===== src/rtl/tile_pkg.sv =====
// Shared tile-grid types, geometry constants and the constant level table.
package tile_pkg;

  localparam int unsigned TILE_W     = 80;
  localparam int unsigned TILE_H     = 80;
  localparam int unsigned COLS       = 8;
  localparam int unsigned ROWS       = 6;
  localparam int unsigned CELLS      = ROWS * COLS;
  localparam int unsigned SCREEN_W   = 640;
  localparam int unsigned SCREEN_H   = 480;
  localparam int unsigned NUM_LEVELS = 4;
  localparam int unsigned PIX_W      = 11;
  localparam int unsigned COL_W      = $clog2(COLS);
  localparam int unsigned ROW_W      = $clog2(ROWS);
  localparam int unsigned IDX_W      = $clog2(CELLS);
  localparam int unsigned LVL_W      = 2;
  localparam int unsigned GCNT_W     = 6;

  typedef enum logic [1:0] {
    BACKGROUND = 2'b00,
    FLOOR      = 2'b01,
    GIFT       = 2'b10
  } tile_t;

  // Short aliases keep the level table readable.
  localparam tile_t BG = BACKGROUND;
  localparam tile_t FL = FLOOR;
  localparam tile_t GF = GIFT;

  // Row-major level layouts, one row of 8 cells per line.
  localparam tile_t LEVEL_TABLE [NUM_LEVELS][CELLS] = '{
    '{BG, BG, BG, BG, BG, BG, BG, BG,
      BG, BG, BG, BG, BG, BG, BG, BG,
      BG, BG, BG, GF, BG, BG, BG, BG,
      BG, BG, FL, FL, FL, FL, BG, BG,
      BG, BG, BG, BG, BG, BG, GF, BG,
      FL, FL, FL, FL, FL, FL, FL, FL},
    '{BG, BG, BG, BG, BG, BG, BG, GF,
      BG, GF, BG, BG, BG, BG, BG, BG,
      FL, FL, FL, FL, BG, BG, BG, BG,
      BG, BG, BG, BG, BG, BG, GF, BG,
      BG, BG, BG, BG, FL, FL, FL, FL,
      FL, FL, FL, FL, FL, FL, FL, FL},
    '{BG, BG, BG, BG, BG, BG, BG, BG,
      BG, BG, BG, GF, BG, BG, BG, BG,
      BG, FL, FL, FL, FL, FL, FL, BG,
      BG, BG, BG, BG, BG, BG, BG, BG,
      GF, BG, GF, BG, GF, BG, GF, BG,
      FL, FL, FL, FL, FL, FL, FL, FL},
    '{GF, GF, GF, GF, GF, GF, GF, GF,
      BG, BG, BG, BG, BG, BG, BG, BG,
      BG, BG, BG, BG, BG, BG, BG, BG,
      FL, FL, BG, BG, BG, BG, FL, FL,
      BG, BG, BG, BG, BG, BG, BG, BG,
      FL, FL, FL, FL, FL, FL, FL, FL}
  };

  // The reserved code 2'b11 is never stored; it collapses to BACKGROUND.
  function automatic tile_t sanitize(input logic [1:0] code);
    return (code == 2'b11) ? BACKGROUND : tile_t'(code);
  endfunction

endpackage


===== src/rtl/tile_locator.sv =====
// Pure combinational pixel -> tile row/col and in-tile offset, via comparator chains.
module tile_locator
  import tile_pkg::*;
(
  input  logic [PIX_W-1:0] pix_x_i,
  input  logic [PIX_W-1:0] pix_y_i,
  output logic [ROW_W-1:0] row_c_o,
  output logic [COL_W-1:0] col_c_o,
  output logic [PIX_W-1:0] off_x_c_o,
  output logic [PIX_W-1:0] off_y_c_o,
  output logic             on_screen_c_o
);

  logic [ROW_W-1:0] row_c;
  logic [COL_W-1:0] col_c;

  // Count tile boundaries at or left of / above the pixel.
  always_comb begin
    col_c = '0;
    row_c = '0;
    for (int unsigned k = 1; k < COLS; k++) begin
      if (pix_x_i >= PIX_W'(k * TILE_W)) col_c = col_c + COL_W'(1);
    end
    for (int unsigned k = 1; k < ROWS; k++) begin
      if (pix_y_i >= PIX_W'(k * TILE_H)) row_c = row_c + ROW_W'(1);
    end
  end

  assign row_c_o       = row_c;
  assign col_c_o       = col_c;
  assign off_x_c_o     = pix_x_i - PIX_W'(32'(col_c) * TILE_W);
  assign off_y_c_o     = pix_y_i - PIX_W'(32'(row_c) * TILE_H);
  assign on_screen_c_o = (32'(pix_x_i) < SCREEN_W) && (32'(pix_y_i) < SCREEN_H);

endmodule


===== src/rtl/tile_grid_ctrl.sv =====
// Tile grid owner: display lookup, level loading and ball-hit gift clearing.
module tile_grid_ctrl
  import tile_pkg::*;
(
  input  logic              clk,
  input  logic              resetN,
  input  logic [PIX_W-1:0]  pixelX,
  input  logic [PIX_W-1:0]  pixelY,
  output logic [PIX_W-1:0]  offsetX,
  output logic [PIX_W-1:0]  offsetY,
  output logic [1:0]        Tile_type,
  input  logic              loadLevel,
  input  logic [LVL_W-1:0]  levelSel,
  input  logic              hitReq,
  input  logic [PIX_W-1:0]  hitX,
  input  logic [PIX_W-1:0]  hitY,
  output logic              hitAck,
  output logic              giftCollected,
  output logic              busy,
  output logic [GCNT_W-1:0] giftsLeft
);

  typedef enum logic [1:0] {SERVE, LOAD, HIT_RD, HIT_WR} state_t;

  state_t              state_q, state_d;
  logic [IDX_W-1:0]    load_idx_q, load_idx_d;
  logic [LVL_W-1:0]    lvl_q, lvl_d;
  logic [GCNT_W-1:0]   gifts_q, gifts_d;
  logic [IDX_W-1:0]    hit_idx_q, hit_idx_d;
  logic                hit_on_q, hit_on_d;
  logic                ack_q, ack_d;
  logic                gcol_q, gcol_d;
  logic                busy_q, busy_d;
  tile_t               grid_q [CELLS];
  tile_t               tile_q;
  logic [PIX_W-1:0]    off_x_q, off_y_q;

  logic                wr_en_c;
  logic [IDX_W-1:0]    wr_idx_c;
  tile_t               wr_val_c;

  logic [ROW_W-1:0]    disp_row, hit_row;
  logic [COL_W-1:0]    disp_col, hit_col;
  logic [PIX_W-1:0]    disp_off_x, disp_off_y;
  logic [PIX_W-1:0]    hit_off_x_unused, hit_off_y_unused;
  logic                disp_on, hit_on;
  logic [IDX_W-1:0]    disp_idx, hit_idx;

  tile_locator u_disp_loc (
    .pix_x_i       (pixelX),
    .pix_y_i       (pixelY),
    .row_c_o       (disp_row),
    .col_c_o       (disp_col),
    .off_x_c_o     (disp_off_x),
    .off_y_c_o     (disp_off_y),
    .on_screen_c_o (disp_on)
  );

  tile_locator u_hit_loc (
    .pix_x_i       (hitX),
    .pix_y_i       (hitY),
    .row_c_o       (hit_row),
    .col_c_o       (hit_col),
    .off_x_c_o     (hit_off_x_unused),
    .off_y_c_o     (hit_off_y_unused),
    .on_screen_c_o (hit_on)
  );

  assign disp_idx = IDX_W'(32'(disp_row) * COLS + 32'(disp_col));
  assign hit_idx  = IDX_W'(32'(hit_row) * COLS + 32'(hit_col));

  // Next-state, load sequencing, hit servicing and the single grid write port.
  always_comb begin
    state_d    = state_q;
    load_idx_d = load_idx_q;
    lvl_d      = lvl_q;
    gifts_d    = gifts_q;
    hit_idx_d  = hit_idx_q;
    hit_on_d   = hit_on_q;
    ack_d      = 1'b0;
    gcol_d     = 1'b0;
    wr_en_c    = 1'b0;
    wr_idx_c   = '0;
    wr_val_c   = BACKGROUND;
    unique case (state_q)
      SERVE: begin
        if (loadLevel) begin
          state_d    = LOAD;
          load_idx_d = '0;
          gifts_d    = '0;
          lvl_d      = levelSel;
        end else if (hitReq) begin
          state_d = HIT_RD;
        end
      end
      LOAD: begin
        wr_en_c  = 1'b1;
        wr_idx_c = load_idx_q;
        wr_val_c = sanitize(LEVEL_TABLE[lvl_q][load_idx_q]);
        if (wr_val_c == GIFT) gifts_d = gifts_q + GCNT_W'(1);
        if (load_idx_q == IDX_W'(CELLS - 1)) begin
          state_d = SERVE;
        end else begin
          load_idx_d = load_idx_q + IDX_W'(1);
        end
      end
      HIT_RD: begin
        hit_idx_d = hit_idx;
        hit_on_d  = hit_on;
        state_d   = HIT_WR;
      end
      HIT_WR: begin
        ack_d   = 1'b1;
        state_d = SERVE;
        if (hit_on_q && (grid_q[hit_idx_q] == GIFT)) begin
          wr_en_c  = 1'b1;
          wr_idx_c = hit_idx_q;
          wr_val_c = BACKGROUND;
          gcol_d   = 1'b1;
          if (gifts_q != '0) gifts_d = gifts_q - GCNT_W'(1);
        end
      end
      default: state_d = SERVE;
    endcase
    busy_d = (state_d == LOAD) || (state_d == HIT_WR);
  end

  // Control and status registers.
  always_ff @(posedge clk) begin
    if (!resetN) begin
      state_q    <= SERVE;
      load_idx_q <= '0;
      lvl_q      <= '0;
      gifts_q    <= '0;
      hit_idx_q  <= '0;
      hit_on_q   <= 1'b0;
      ack_q      <= 1'b0;
      gcol_q     <= 1'b0;
      busy_q     <= 1'b0;
    end else begin
      state_q    <= state_d;
      load_idx_q <= load_idx_d;
      lvl_q      <= lvl_d;
      gifts_q    <= gifts_d;
      hit_idx_q  <= hit_idx_d;
      hit_on_q   <= hit_on_d;
      ack_q      <= ack_d;
      gcol_q     <= gcol_d;
      busy_q     <= busy_d;
    end
  end

  // Grid storage: cleared on reset, one cell written per cycle at most.
  always_ff @(posedge clk) begin
    if (!resetN) begin
      for (int i = 0; i < CELLS; i++) grid_q[i] <= BACKGROUND;
    end else if (wr_en_c) begin
      grid_q[wr_idx_c] <= wr_val_c;
    end
  end

  // Display path: one-cycle registered lookup, blanked off-screen and during loads.
  always_ff @(posedge clk) begin
    if (!resetN) begin
      tile_q  <= BACKGROUND;
      off_x_q <= '0;
      off_y_q <= '0;
    end else if (disp_on) begin
      tile_q  <= (state_q == LOAD) ? BACKGROUND : grid_q[disp_idx];
      off_x_q <= disp_off_x;
      off_y_q <= disp_off_y;
    end else begin
      tile_q  <= BACKGROUND;
      off_x_q <= '0;
      off_y_q <= '0;
    end
  end

  assign Tile_type     = tile_q;
  assign offsetX       = off_x_q;
  assign offsetY       = off_y_q;
  assign hitAck        = ack_q;
  assign giftCollected = gcol_q;
  assign busy          = busy_q;
  assign giftsLeft     = gifts_q;

endmodule


===== config.mk =====
export PLATFORM = ihp-sg13g2
export DESIGN_NAME = tile_grid_ctrl
export DESIGN_NICKNAME = d
export VERILOG_FILES = /design/src/rtl/tile_pkg.sv /design/src/rtl/tile_locator.sv /design/src/rtl/tile_grid_ctrl.sv
export SDC_FILE = /design/constraint.sdc
export NUM_CORES = 1
export LEC_CHECK = 0
export BUFFER_PORTS_ARGS = -buffer_cell sg13g2_buf_2
export CAP_MARGIN = 10
export CORE_MARGIN = 20
export CORE_UTILIZATION = 55
export CTS_CLUSTER_DIAMETER = 120
export CTS_CLUSTER_SIZE = 5
export DETAILED_ROUTE_END_ITERATION = 7
export PLACE_DENSITY = 0.79
export SYNTH_ARGS = -nofsm -noshare
export SYNTH_HDL_FRONTEND = slang
export SYNTH_SLANG_ARGS = --single-unit

===== constraint.sdc =====
create_clock -name clk -period 4 [get_ports clk]
set_input_delay 0.6 -clock clk [delete_from_list [all_inputs] [get_ports clk]]
set_output_delay 0.6 -clock clk [all_outputs]
set_load 0.005 [all_outputs]

### After elaboration in Yosys (flattened, before gate mapping)

Memory sizes are Yosys's and may differ from the RTL's. A register that Yosys moved wholly into a read port is not among the register bits.
Cells that the tools add are included.

* $add $sub $neg: 27
* bitwise logic cells: 4
* order comparisons: 30
* multiply operators: 2
* reduce and logical (&&, ||, !) cells: 15
* mux-type cells: 57
* equal/unequal tests: 14

Operator list (number)
* 96-bit binary-select mux with 2-bit select: 1
* 96-bit 2-to-1 mux: 2
* 11-bit by 9-bit greater-or-equal comparator with 1-bit output (second input constant): 10
* 11-bit by 8-bit greater-or-equal comparator with 1-bit output (second input constant): 8
* 3-bit 2-to-1 mux: 20
* 6-bit 2-to-1 mux: 9
* 3-bit by 1-bit adder with 3-bit output (second input constant): 16
* 11-bit by 7-bit greater-or-equal comparator with 1-bit output (second input constant): 4
* 6-bit one-hot mux with 2 select lines: 2
* 11-bit by 10-bit greater-or-equal comparator with 1-bit output (second input constant): 2
* 11-bit by 10-bit less-than comparator with 1-bit output (second input constant): 2
* 11-bit by 9-bit less-than comparator with 1-bit output (second input constant): 2
* 11-bit by 10-bit subtractor with 11-bit output: 2
* 6-bit one-hot mux with 3 select lines: 1
* 2-bit 2-to-1 mux: 8
* 6-bit by 1-bit adder with 6-bit output (second input constant): 2
* 6-bit by 3-bit adder with 6-bit output: 2
* 2-bit binary-select mux with 6-bit select: 1
* 2-bit equality test (second input constant): 6
* 3-bit by 3-bit multiplier with 6-bit output (second input constant): 2
* 1-bit 2-to-1 mux: 11
* 2-bit inequality test (second input constant): 5
* 1-bit by 1-bit adder with 2-bit output (second input constant): 4
* 2-bit one-hot mux with 4 select lines: 1
* other kinds (20): 26

* bits in registers: 48
* word-level logic and storage cells: 161
* input bits: 50
* memories kept: 1
* RAM bits: 96

Memories
* grid_q: depth 48, bits a word 2, rd ports 2, clocked after memory_dff 2, write ports 48, line tile_grid_ctrl.sv:34 `tile_t grid_q [CELLS];`

### Longest topological paths before layout

Gate-level depths: netlist of the first run.

* depth in word-level cells: 17
* mapped depth: 14
* depth with buffers taken out: 10

### By module

From an unflattened synthesis of the first run, not the netlist that was laid out.

* cells, all modules: 1305
* area, all modules: 21468.7 um^2

Modules (own cells, without submodules)
* tile_grid_ctrl: cells an instance 1012, times used 1, seq. area each 8965.0 um^2, area an instance 18475.5 um^2
* tile_locator (u_disp_loc): cells an instance 155, times used 1, seq. area each 0.0 um^2, area an instance 1585.5 um^2
* tile_locator (u_hit_loc): cells an instance 138, times used 1, seq. area each 0.0 um^2, area an instance 1407.7 um^2

### Worst setup path after synthesis of the first run

OpenSTA, ideal clock, no wires.

* path type: input -> register
* start point: input pixelX[7]
* end point: register tile_q[0], in the netlist Tile_type[0] (read register of grid_q)
* setup time: 121 ps
* arrival time: 2063 ps
* cell stages on the path: 9
* path buffers: 3
* path slack: 1816 ps
* path through: buf_1 or2_1 a21o_1 buf_1 buf_1 mux4_1 o21ai_1 a221oi_1 or3_1

* cells in the longest elaborated chain, start to end: 15
* elaborated cells on any way between the ends: 25
* classes of those cells: add/sub (7); order compare (8); mux (7); bitwise (1); reduce/logical (2)

RTL lines
* start: declaration: line tile_grid_ctrl.sv:7 `input logic [PIX_W-1:0] pixelX,`
* 11-bit by 7-bit greater-or-equal comparator with 1-bit output: line tile_locator.sv:22 `if (pix_x_i >= PIX_W'(k * TILE_W)) col_c = col_c + COL_W'(1);`
* 1-bit 2-to-1 mux: line tile_locator.sv:22
* 1-bit by 1-bit adder with 2-bit output: line tile_locator.sv:22
* 3-bit 2-to-1 mux: line tile_locator.sv:22
* 3-bit by 1-bit adder with 3-bit output: line tile_locator.sv:22
* 3-bit 2-to-1 mux: line tile_locator.sv:22
* 3-bit by 1-bit adder with 3-bit output: line tile_locator.sv:22
* 3-bit 2-to-1 mux: line tile_locator.sv:22
* 3-bit by 1-bit adder with 3-bit output: line tile_locator.sv:22
* 3-bit 2-to-1 mux: line tile_locator.sv:22
* 3-bit by 1-bit adder with 3-bit output: line tile_locator.sv:22
* 3-bit 2-to-1 mux: line tile_locator.sv:22
* 3-bit by 1-bit adder with 3-bit output: line tile_locator.sv:22
* 3-bit 2-to-1 mux: line tile_locator.sv:22
* 6-bit by 3-bit adder with 6-bit output: line tile_grid_ctrl.sv:69 `assign disp_idx = IDX_W'(32'(disp_row) * COLS + 32'(disp_col));`
* end: declaration: line tile_grid_ctrl.sv:35 `tile_t tile_q;`

Parallel ways exist; a longest one is shown, timed or not.
A chain may end at the register's enable or synchronous reset.

==> results of run 1 <==
## flip-flops by register name, indices dropped and copies added, names as in the netlist, named ones only
| register | flops |
|---|---|
| Tile_type | 2 |
| giftCollected | 1 |
| giftsLeft | 6 |
| grid_q | 128 |
| hitAck | 1 |
| hit_idx_q | 6 |
| hit_on_q | 1 |
| load_idx_q | 6 |
| lvl_q | 2 |
| offsetX | 11 |
| offsetY | 11 |
| state_q | 2 |
## worst max-delay path, cell delays in order, from the launching register on
cell and delay (ns):
dfrbpq_1 0.26, buf_1 0.19, buf_1 0.19, nand2b_1 0.12, o21ai_1 0.13, a21oi_1 0.06, nor4_1 0.22, a22oi_1 0.17
a21o_1 0.17, a21o_1 0.19, a221oi_1 0.69, nand2_1 0.29, mux2_1 0.19
## path summary, 6_finish.rpt
check,to,depth (start not counted)
min,grid_q[48][1]$_DFFE_PP_,2
max,grid_q[27][0]$_SDFFCE_PN0P_,12
max reg2reg,grid_q[27][0]$_SDFFCE_PN0P_,12
min reg2reg,grid_q[48][1]$_DFFE_PP_,2
## cells by family (layout without fill, tap and decap cells)
kind of cell | after synthesis | after routing | share of synthesized area, %
buffers and inverters | 149 | 264 | 6.25
AO/OA/AOI/OAI | 215 | 215 | 11.7
AND/OR/NAND/NOR | 488 | 488 | 23.5
other | 2 | 191 | 0.0771
multiplexers | 72 | 72 | 10.0
flip-flops | 183 | 183 | 47.6
XOR/XNOR | 10 | 10 | 0.771
## placed cells by master (no fill, tap or decap), types with 28 or more instances in the layout
master	count
and2_1	88
a21oi_1	81
nor2b_1	39
tiehi	183
mux2_1	43
nand2_1	85
and3_1	44
dfrbpq_1	183
nor2_1	80
nand2b_1	42
o21ai_1	66
inv_1	59
mux4_1	29
nor3_1	28
buf_8	33
buf_1	79
buf_2	75
## per-layer routing
metal   vias up  GRT usage [%]  share of wire [%]
Metal1     4454              -                  -
Metal2     3906           25.0                 51
Metal3      328           15.2                 43
Metal4        4          0.725                5.7
Metal5        -              0              0.037
## power by group through the flow
stage          Sequential, mW  Combinational (mW)  Clock (mW)
2_1_floorplan            2.50               0.189           0
3_3_place_gp             2.51               0.233           0
3_5_place_dp             2.51               0.239           0
4_1_cts                  2.49               0.242        1.79
5_1_grt                  2.49               0.272        1.87
6_report                 2.49               0.248        1.78
## cell type report
| cell class | instances | area (um^2) |
|---|---|---|
| clock buffer | 49 | 1500 |
| clock inverter | 9 | 49.0 |
| fill | 1604 | 11400 |
| inverter | 52 | 287 |
| multi-input combinational | 785 | 8670 |
| sequential | 183 | 8960 |
| tie | 191 | 1390 |
| timing repair buffer | 154 | 1250 |
==> key figures, run 1 <==
Logic synthesis
  • Yosys reg bits: between 150 and 200
  • Most numerous cell in the Yosys netlist: dfrbpq_1
  • Avg Cell Area, Syn: 16.8 um^2
  • Register area share after synthesis: a little under half
  • Most area-consuming cells after synthesis: dfrbpq_1 48%, mux4_1 5.9%, and2_1 4.2%
  • Most frequent cells after synthesis: 183 x dfrbpq_1, 88 x and2_1, 85 x nand2_1
  • Most used DFF post-synth: dfrbpq_1
  • Share of the synthesized area in the top cell type: 47.6%
  • Yosys Warn Count: 1
  • Area leader, netlist: dfrbpq_1
  • Synth Instances: 1,119
  • Mapped Area: around 19,000 um^2
  • Post-synth cell types: 39

Floorplan
  • Tap cells: 0
  • Die W: 225 um
  • Starting Density: between 50% and 60%
  • Die area: just over 50,000 um^2
  • Core Rows: 48
  • Chip Height: between 200 and 250 um
  • Total I/O pin count: between 80 and 90
  • Core Box Area: between 30,000 and 40,000 um^2

Route
  • ANT nets after route: 0
  • Initial drt markers: between 500 and 600
  • # DRC: 0
  • Detailed-route vias per instance: 6.11
  • Metal4 wire len: roughly 2.2 mm
  • Total number of vias: a little under 9,000
  • Metal3 WL: 16.4 mm
  • Routed wire length: between 30 and 40 mm
  • WL/cell: around 27 um
  • Routed Metal2 length: 19.5 mm
  • Drt pass-1 iters: 5

Setup path
  • Req. time, crit path: approximately 4.3 ns
  • Max FO, Critical Path: 8
  • Data arrival, critical path: about 3.2 ns
  • Worst setup EP type: register
  • Crit Path Class: register to register
  • Reg-to-reg setup timing slack: about 1.0 ns
  • Worst Setup Start Kind: register

Timing
  • Tmin final: about 3.0 ns
  • Achievable frequency: ~0.33 GHz
  • Fin Clk Skew: ~0.0083 ns
  • Slew Limit Fails: 0
  • # setup viols final: 0
  • Slew HR: around 67%
  • WHS: 0.269 ns
  • Post-route setup slack: slightly above 1 ns
  • Max-fanout violation count: 1
  • RSZ-0062 raised after global routing: false
  • Worst-Margin Slew: 0.823 ns
  • Setup TNS: 0 ns
  • Final hold violation count: 0
  • Post-route clock period utilization: between 70% and 80%

Finish
  • Share of cells above drive strength 1: 9.63%
  • Final core occ: approximately 66%
  • Area grow syn2layout: 17.5%
  • Ant diodes: 0
  • Final instance area: between 20,000 and 25,000 um^2
  • Layout Nets: about 1,500
  • Finished Layout Cells: approximately 1,400

Global route
  • First-pass GRT wire length: 59.3 mm
  • Largest net degree at the start of global routing: 17
  • GRT overflow: 0
  • Initial antenna violation count: 0
  • Vias in the first global route: between 8,000 and 9,000
  • Tot GR Track Use: under 10%

Clocking
  • Post-cts resize count: 0
  • H-tree lvl count: 5
  • CTS tree: done
  • Clock sink count: 183
  • Clk slew on worst S/H paths: 0.03 ns
  • Post-CTS setup buffers: 0
  • CTS max path bufs: 3
  • Clock root buffer master: buf_8
  • # hold bufs at CTS: 0
  • Clock Latency Late Sink: roughly 0.37 ns
  • Num CTS Buffers: a little under 50

Placed design
  • Dpl ws: between 1 and 1.5 ns
  • Final HPWL from detailed placement: between 20 and 30 mm
  • Placer congestion estimate: roughly 0.55
  • Port buffer count: 74
  • Placed inst area: 20,600 um^2
  • Inst Count DP: around 1,400

Flow run
  • Maxcap violations: 0

Power and ir drop
  • Seq pwr share: between 50% and 60%
  • Pwr per Cell Area: between 200 and 250 nW/um^2
  • Comb pwr share: under 10%
  • Overall Power: between 4 and 5 mW
  • Internal power: ~3.8 mW
  • Highest ir drop seen on vdd: roughly 3.1 mV
  • P_sw: approximately 0.75 mW
  • Sw frac: 16.5%
  • Leak pwr: about 840 nW
  • Clock share of power: between 30% and 40%

Status
  • Failing checks: max-fanout violations
  • Status: finished, violations left

Min path
  • Hold Path Class: register to register
  • HP Start: grid_q[48][1]$_DFFE_PP_
No activity file was read; power rests on OpenSTA's default activity.
==> inputs of run 2 (changes only) <==
==> constraint.sdc (replaced) <==
create_clock -name clk -period 3.05 [get_ports clk]
set_input_delay 0.4575 -clock clk [delete_from_list [all_inputs] [get_ports clk]]
set_output_delay 0.4575 -clock clk [all_outputs]
set_load 0.005 [all_outputs]
==> run 2 against run 1 <==
Effect of this change:
- the flow still finishes with violations (max-fanout violations)
- global-route usage fell by 0.24 points
- highest routed layer is now Metal4
- flip-flop and latch count unchanged
- via count decreased by 1.4%
- critical path depth stayed put
- die area did not move
- clock-buffer cell count stayed put
- critical endpoint is now grid_q[4][1]$_SDFFCE_PN0P_
==> key figures, run 2 (synthesis gave the netlist of run 1 again) <==
Finish
  • Max reg flops: 128 (unchanged)
  • Biggest register: grid_q
  • Layout Nets: 1,472 (+0.41%)
  • Final instance area: 22,200 um^2 (+0.22%)
  • Most frequent cells in the layout: 183 x dfrbpq_1, 183 x tiehi, 88 x and2_1
  • Ant diodes: 0 (unchanged)
  • Share of cells above drive strength 1: 9.80% (+0.17 points)
  • Area grow syn2layout: 17.7%

Setup path
  • Worst Setup Start Kind: register
  • Max FO, Critical Path: 8 (unchanged)
  • Data arrival, critical path: 2.96 ns (-0.28 ns)
  • Crit Path Class: register to register
  • Req. time, crit path: 3.30 ns (-0.95 ns)
  • Worst setup EP type: register

Timing
  • Fin Clk Skew: 0.0217 ns (+0.0134 ns)
  • Post-route clock period utilization: 89.0% (+14 points)
  • Worst-Margin Slew: 0.545 ns (-0.278 ns)
  • Setup TNS: 0 ns (unchanged)
  • # setup viols final: 0 (unchanged)
  • RSZ-0062 raised after global routing: false
  • Tmin final: 2.71 ns (-0.275 ns)
  • Slew Limit Fails: 0 (unchanged)
  • Post-route setup slack: 0.335 ns (-0.675 ns)
  • Final hold violation count: 0 (unchanged)
  • Max-fanout violation count: 1 (unchanged)
  • Slew HR: 78.3% (+11 points)
  • Achievable frequency: 0.368 GHz (+10%)

Route
  • WL/cell: 25.8 um (-3.4%)
  • ANT nets after route: 0 (unchanged)
  • Detailed-route vias per instance: 6.00 (-1.8%)
  • Total number of vias: 8,568 (-1.4%)
  • Drt pass-1 iters: 5 (unchanged)
  • Initial drt markers: 471 (-13%)
  • Routed wire length: 36.9 mm (-3.0%)
  • # DRC: 0 (unchanged)

Clocking
  • # hold bufs at CTS: 0 (unchanged)
  • CTS max path bufs: 3 (unchanged)
  • H-tree lvl count: 5 (unchanged)
  • Post-cts resize count: 0 (unchanged)
  • Clk slew on worst S/H paths: 0.03 ns (about the same)
  • CTS tree: done
  • Num CTS Buffers: 49 (unchanged)
  • Clock sink count: 183 (unchanged)
  • Clock Latency Late Sink: 0.39 ns (+0.02 ns)
  • Post-CTS setup buffers: 0 (unchanged)
  • Clock root buffer master: buf_8

Power and ir drop
  • Highest ir drop seen on vdd: 2.96 mV (-5.1%)
  • Clock share of power: 39.4% (about the same)
  • Leak pwr: 832 nW (-1.5%)
  • Seq pwr share: 55.1% (about the same)
  • Pwr per Cell Area: 267 nW/um^2 (+31%)
  • P_sw: 0.975 mW (+31%)
  • Internal power: 4.95 mW (+31%)
  • Overall Power: 5.92 mW (+31%)
  • Comb pwr share: 5.5% (about the same)
  • Sw frac: 16.5% (-0.047 points)

Global route
  • Vias in the first global route: 8,623 (+0.29%)
  • Initial antenna violation count: 0 (unchanged)
  • Tot GR Track Use: 9.70% (-0.24 points)
  • First-pass GRT wire length: 58.0 mm (-2.1%)
  • Largest net degree at the start of global routing: 17 (unchanged)
  • GRT overflow: 0 (unchanged)

Floorplan
  • Core Box Area: 33,500 um^2 (unchanged)
  • Tap cells: 0 (unchanged)
  • Starting Density: 56.1% (unchanged)
  • Total I/O pin count: 83 (unchanged)
  • Core Rows: 48 (unchanged)
  • Die area: 50,600 um^2 (unchanged)
  • Chip Height: 225 um (unchanged)
  • Die W: 225 um (unchanged)

Status
  • Failing checks: max-fanout violations
  • Status: finished, violations left

Placed design
  • Dpl ws: 0.483 ns (-0.523 ns)
  • Placer congestion estimate: 0.553 (unchanged)
  • Final HPWL from detailed placement: 28.3 mm (-1.7%)
  • Port buffer count: 74 (unchanged)
  • Placed inst area: 20,600 um^2 (+0.24%)

Min path
  • Hold Path Class: input port to register

Flow run
  • Maxcap violations: 0 (unchanged)
[run 2: changes by cell type in the layout (fill, tap and decap cells not counted), sizes merged]
cell / previous run / this run
buf: 203 / 209
[run 2: cell type report]
cell class,count,area [um^2]
fill,1642,11400
timing repair buffer,160,1300
sequential,183,8960
tie,191,1390
inverter,52,287
clock inverter,9,49.0
multi-input combinational,785,8670
clock buffer,49,1500
[run 2: path summary, 6_finish.rpt]
path,depth (start not counted),from,slack [ns],end
min reg2reg,2,grid_q[53][0]$_DFFE_PP_,0.27,grid_q[53][0]$_DFFE_PP_
max,12,register,0.34,grid_q[4][1]$_SDFFCE_PN0P_
max reg2reg,12,register,0.34,grid_q[4][1]$_SDFFCE_PN0P_
min,2,pixelY[1],0.22,offsetY[1]$_SDFF_PN0_
[run 2: power by group through the flow]
stage          clock, mW  sequential, mW  combinational (mW)
3_5_place_dp           0            3.29               0.314
5_1_grt             2.46            3.27               0.355
2_1_floorplan          0            3.29               0.248
3_3_place_gp           0            3.29               0.307
6_report            2.33            3.27               0.323
4_1_cts             2.35            3.27               0.316
[run 2: metal layers]
metal	wire, um	GRT usage, %
Metal2	19400	24.4
Metal3	16200	15.3
Metal5	0	0
Metal4	1250	0.0863
[run 2: metrics by stage]
stage | hold slack [ns] | std cells | util (%)
3_3_place_gp | 0.256 | 1371 | 61.5
5_1_grt | 0.151 | 1429 | 66.1
3_5_place_dp | 0.259 | 1371 | 61.5
6_report | 0.219 | 1429 | 66.1
2_1_floorplan | 0.245 | 1308 | -
4_1_cts | 0.202 | 1429 | 66.1
[run 2: critical path, cell delays in order, from the launching register on]
cell      delay, ns
dfrbpq_1       0.28
buf_1          0.22
buf_1          0.19
a221oi_1       0.13
o21ai_1        0.13
nand3_1        0.17
a21o_1         0.15
a21oi_1        0.14
o21ai_1        0.13
a221oi_1       0.49
buf_1          0.25
nand2_1        0.12
mux2_1         0.17
==> inputs of run 3 (changes only) <==
--- a/config.mk
+++ b/config.mk
@@ -12,6 +12,7 @@
 export CTS_CLUSTER_DIAMETER = 120
 export CTS_CLUSTER_SIZE = 5
 export DETAILED_ROUTE_END_ITERATION = 7
+export MAX_ROUTING_LAYER = Metal4
 export PLACE_DENSITY = 0.79
 export SYNTH_ARGS = -nofsm -noshare
 export SYNTH_HDL_FRONTEND = slang
==> run 3 against run 2 <==
Effect of this change:
- the flow still finishes with violations (max-fanout violations)
- clock skew shrank 0.011 ns
- power hardly changed
- clock-buffer cell count stayed put
- critical path depth did not move
- register-to-register slack got worse by 0.02 ns
- sequential power is essentially flat
- core utilization unchanged
- largest cell class unchanged
==> key figures, run 3 (synthesis gave the netlist of run 1 again) <==
Route
  • Total number of vias: 8,568 (unchanged)
  • Routed wire length: 37.0 mm (+0.20%)
  • Initial drt markers: 510 (+8.3%)
  • Drt pass-1 iters: 5 (unchanged)
  • # DRC: 0 (unchanged)
  • Detailed-route vias per instance: 6.00 (unchanged)
  • ANT nets after route: 0 (unchanged)
  • WL/cell: 25.9 um (+0.20%)

Floorplan
  • Die W: 225 um (unchanged)
  • Core Box Area: 33,500 um^2 (unchanged)
  • Die area: 50,600 um^2 (unchanged)
  • Total I/O pin count: 83 (unchanged)
  • Core Rows: 48 (unchanged)
  • Starting Density: 56.1% (unchanged)
  • Tap cells: 0 (unchanged)
  • Chip Height: 225 um (unchanged)

Flow run
  • Maxcap violations: 0 (unchanged)

Finish
  • Share of cells above drive strength 1: 9.80% (unchanged)
  • # fillers: 1,642 (unchanged)
  • FF+latch area: 8960 um^2 (unchanged)
  • Finished Layout Cells: 1,429 (unchanged)
  • Max reg flops: 128 (unchanged)
  • Final core occ: 66.1% (unchanged)
  • Multi-input logic area: 8670 um^2 (unchanged)
  • Ant diodes: 0 (unchanged)
  • Area grow syn2layout: 17.7% (unchanged)
  • Layout Nets: 1,472 (unchanged)
  • Biggest register: grid_q
  • Most frequent cells in the layout: 183 x dfrbpq_1, 183 x tiehi, 88 x and2_1

Timing
  • Slew Limit Fails: 0 (unchanged)
  • Slew HR: 78.0% (-0.22 points)
  • Max-fanout violation count: 1 (unchanged)
  • Setup TNS: 0 ns (unchanged)
  • RSZ-0062 raised after global routing: false
  • Post-route clock period utilization: 89.8% (+0.78 points)
  • Fin Clk Skew: 0.0110 ns (-0.0107 ns)
  • Tmin final: 2.74 ns (+0.0238 ns)
  • Achievable frequency: 0.365 GHz (-0.87%)
  • Worst-Margin Slew: 0.551 ns (+0.00558 ns)
  • # setup viols final: 0 (unchanged)
  • Final hold violation count: 0 (unchanged)

Status
  • Status: finished, violations left
  • Failing checks: max-fanout violations

Global route
  • Vias in the first global route: 8,681 (+0.67%)
  • GRT overflow: 0 (unchanged)
  • First-pass GRT wire length: 58.2 mm (+0.27%)
  • Largest net degree at the start of global routing: 17 (unchanged)
  • Initial antenna violation count: 0 (unchanged)
  • Tot GR Track Use: 13.4% (+3.7 points)

Placed design
  • Inst Count DP: 1,371 (unchanged)
  • Placer congestion estimate: 0.693 (+25%)
  • Port buffer count: 74 (unchanged)
  • Final HPWL from detailed placement: 28.3 mm (unchanged)

Setup path
  • Reg-to-reg setup timing slack: 0.31 ns (-0.02 ns)
  • R2R cell count: 12 (unchanged)
  • Req. time, crit path: 3.30 ns (about the same)
  • Crit Path Class: register to register
  • Worst Setup Start Kind: register
  • Worst setup EP type: register
  • Worst Setup EP: grid_q[4][1]$_SDFFCE_PN0P_
  • Reg2reg end: grid_q[4][1]$_SDFFCE_PN0P_
  • Data arrival, critical path: 2.99 ns (+0.03 ns)
  • Max FO, Critical Path: 8 (unchanged)

Clocking
  • Post-CTS setup buffers: 0 (unchanged)
  • CTS max path bufs: 3 (unchanged)
  • # hold bufs at CTS: 0 (unchanged)
  • H-tree lvl count: 5 (unchanged)
  • Clock sink count: 183 (unchanged)
  • Post-cts resize count: 0 (unchanged)
  • Clock Latency Late Sink: 0.38 ns (about the same)
  • Num CTS Buffers: 49 (unchanged)
  • CTS tree: done
  • Clock root buffer master: buf_8
  • Clk slew on worst S/H paths: 0.03 ns (about the same)

Power and ir drop
  • Pwr per Cell Area: 267 nW/um^2 (about the same)
  • Leak pwr: 832 nW (unchanged)
  • Highest ir drop seen on vdd: 2.96 mV (+0.26%)

Min path
  • Hold Path Class: input port to register
==> run 3: cell counts in the layout (fill, tap and decap cells not counted) <==
Identical to the previous run, type by type.
==> run 3: cell type report <==
cell class	count	area share (%)
Clock buffer	49	6.79
Clock inverter	9	0.221
Inverter	52	1.29
Multi-Input combinational cell	785	39.1
Sequential cell	183	40.5
Tie cell	191	6.26
Timing Repair Buffer	160	5.88
==> run 3: where the power goes <==
group          switching [mW]  internal [mW]
logic                   0.193          0.130
clock network           0.769           1.57
registers              0.0148           3.25
==> run 3: worst min path at each step <==
stage | startpoint | end | cells past startpoint
detailed placement | grid_q[52][1]$_DFFE_PP_ | grid_q[52][1]$_DFFE_PP_ | 2
global route | pixelY[3] | offsetY[3]$_SDFF_PN0_ | 2
finish | pixelY[1] | offsetY[1]$_SDFF_PN0_ | 2
floorplan | grid_q[48][1]$_DFFE_PP_ | grid_q[48][1]$_DFFE_PP_ | 2
global placement | grid_q[52][1]$_DFFE_PP_ | grid_q[52][1]$_DFFE_PP_ | 2
CTS | pixelY[1] | offsetY[1]$_SDFF_PN0_ | 2
==> run 3: worst max-delay path, cell delays in order (launching register included) <==
cell,delay [ns]
dfrbpq_1,0.28
buf_1,0.22
buf_1,0.19
a221oi_1,0.13
o21ai_1,0.14
nand3_1,0.19
a21o_1,0.16
a21oi_1,0.14
o21ai_1,0.13
a221oi_1,0.49
buf_1,0.26
nand2_1,0.12
mux2_1,0.17
==> run 3: metal layers <==
metal	wire, um	GRT usage, %	up-vias	share of wire, %
Metal5	0	-	-	0
Metal4	1310	0.147	0	3.5
Metal3	16400	15.3	224	44
Metal2	19300	24.4	3888	52
Metal1	-	-	4456	-
==> run 3: through the flow <==
step / worst slack (ns) / hold WS (ns) / power, mW / instance area (um^2)
after floorplan: 1.01 / 0.245 / 3.53 / 20200
after global placement: 0.497 / 0.256 / 3.60 / 20600
after detailed placement: 0.483 / 0.259 / 3.61 / 20600
after CTS: 0.389 / 0.202 / 5.93 / 22200
after global routing: 0.170 / 0.163 / 6.08 / 22200
final: 0.311 / 0.227 / 5.92 / 22200
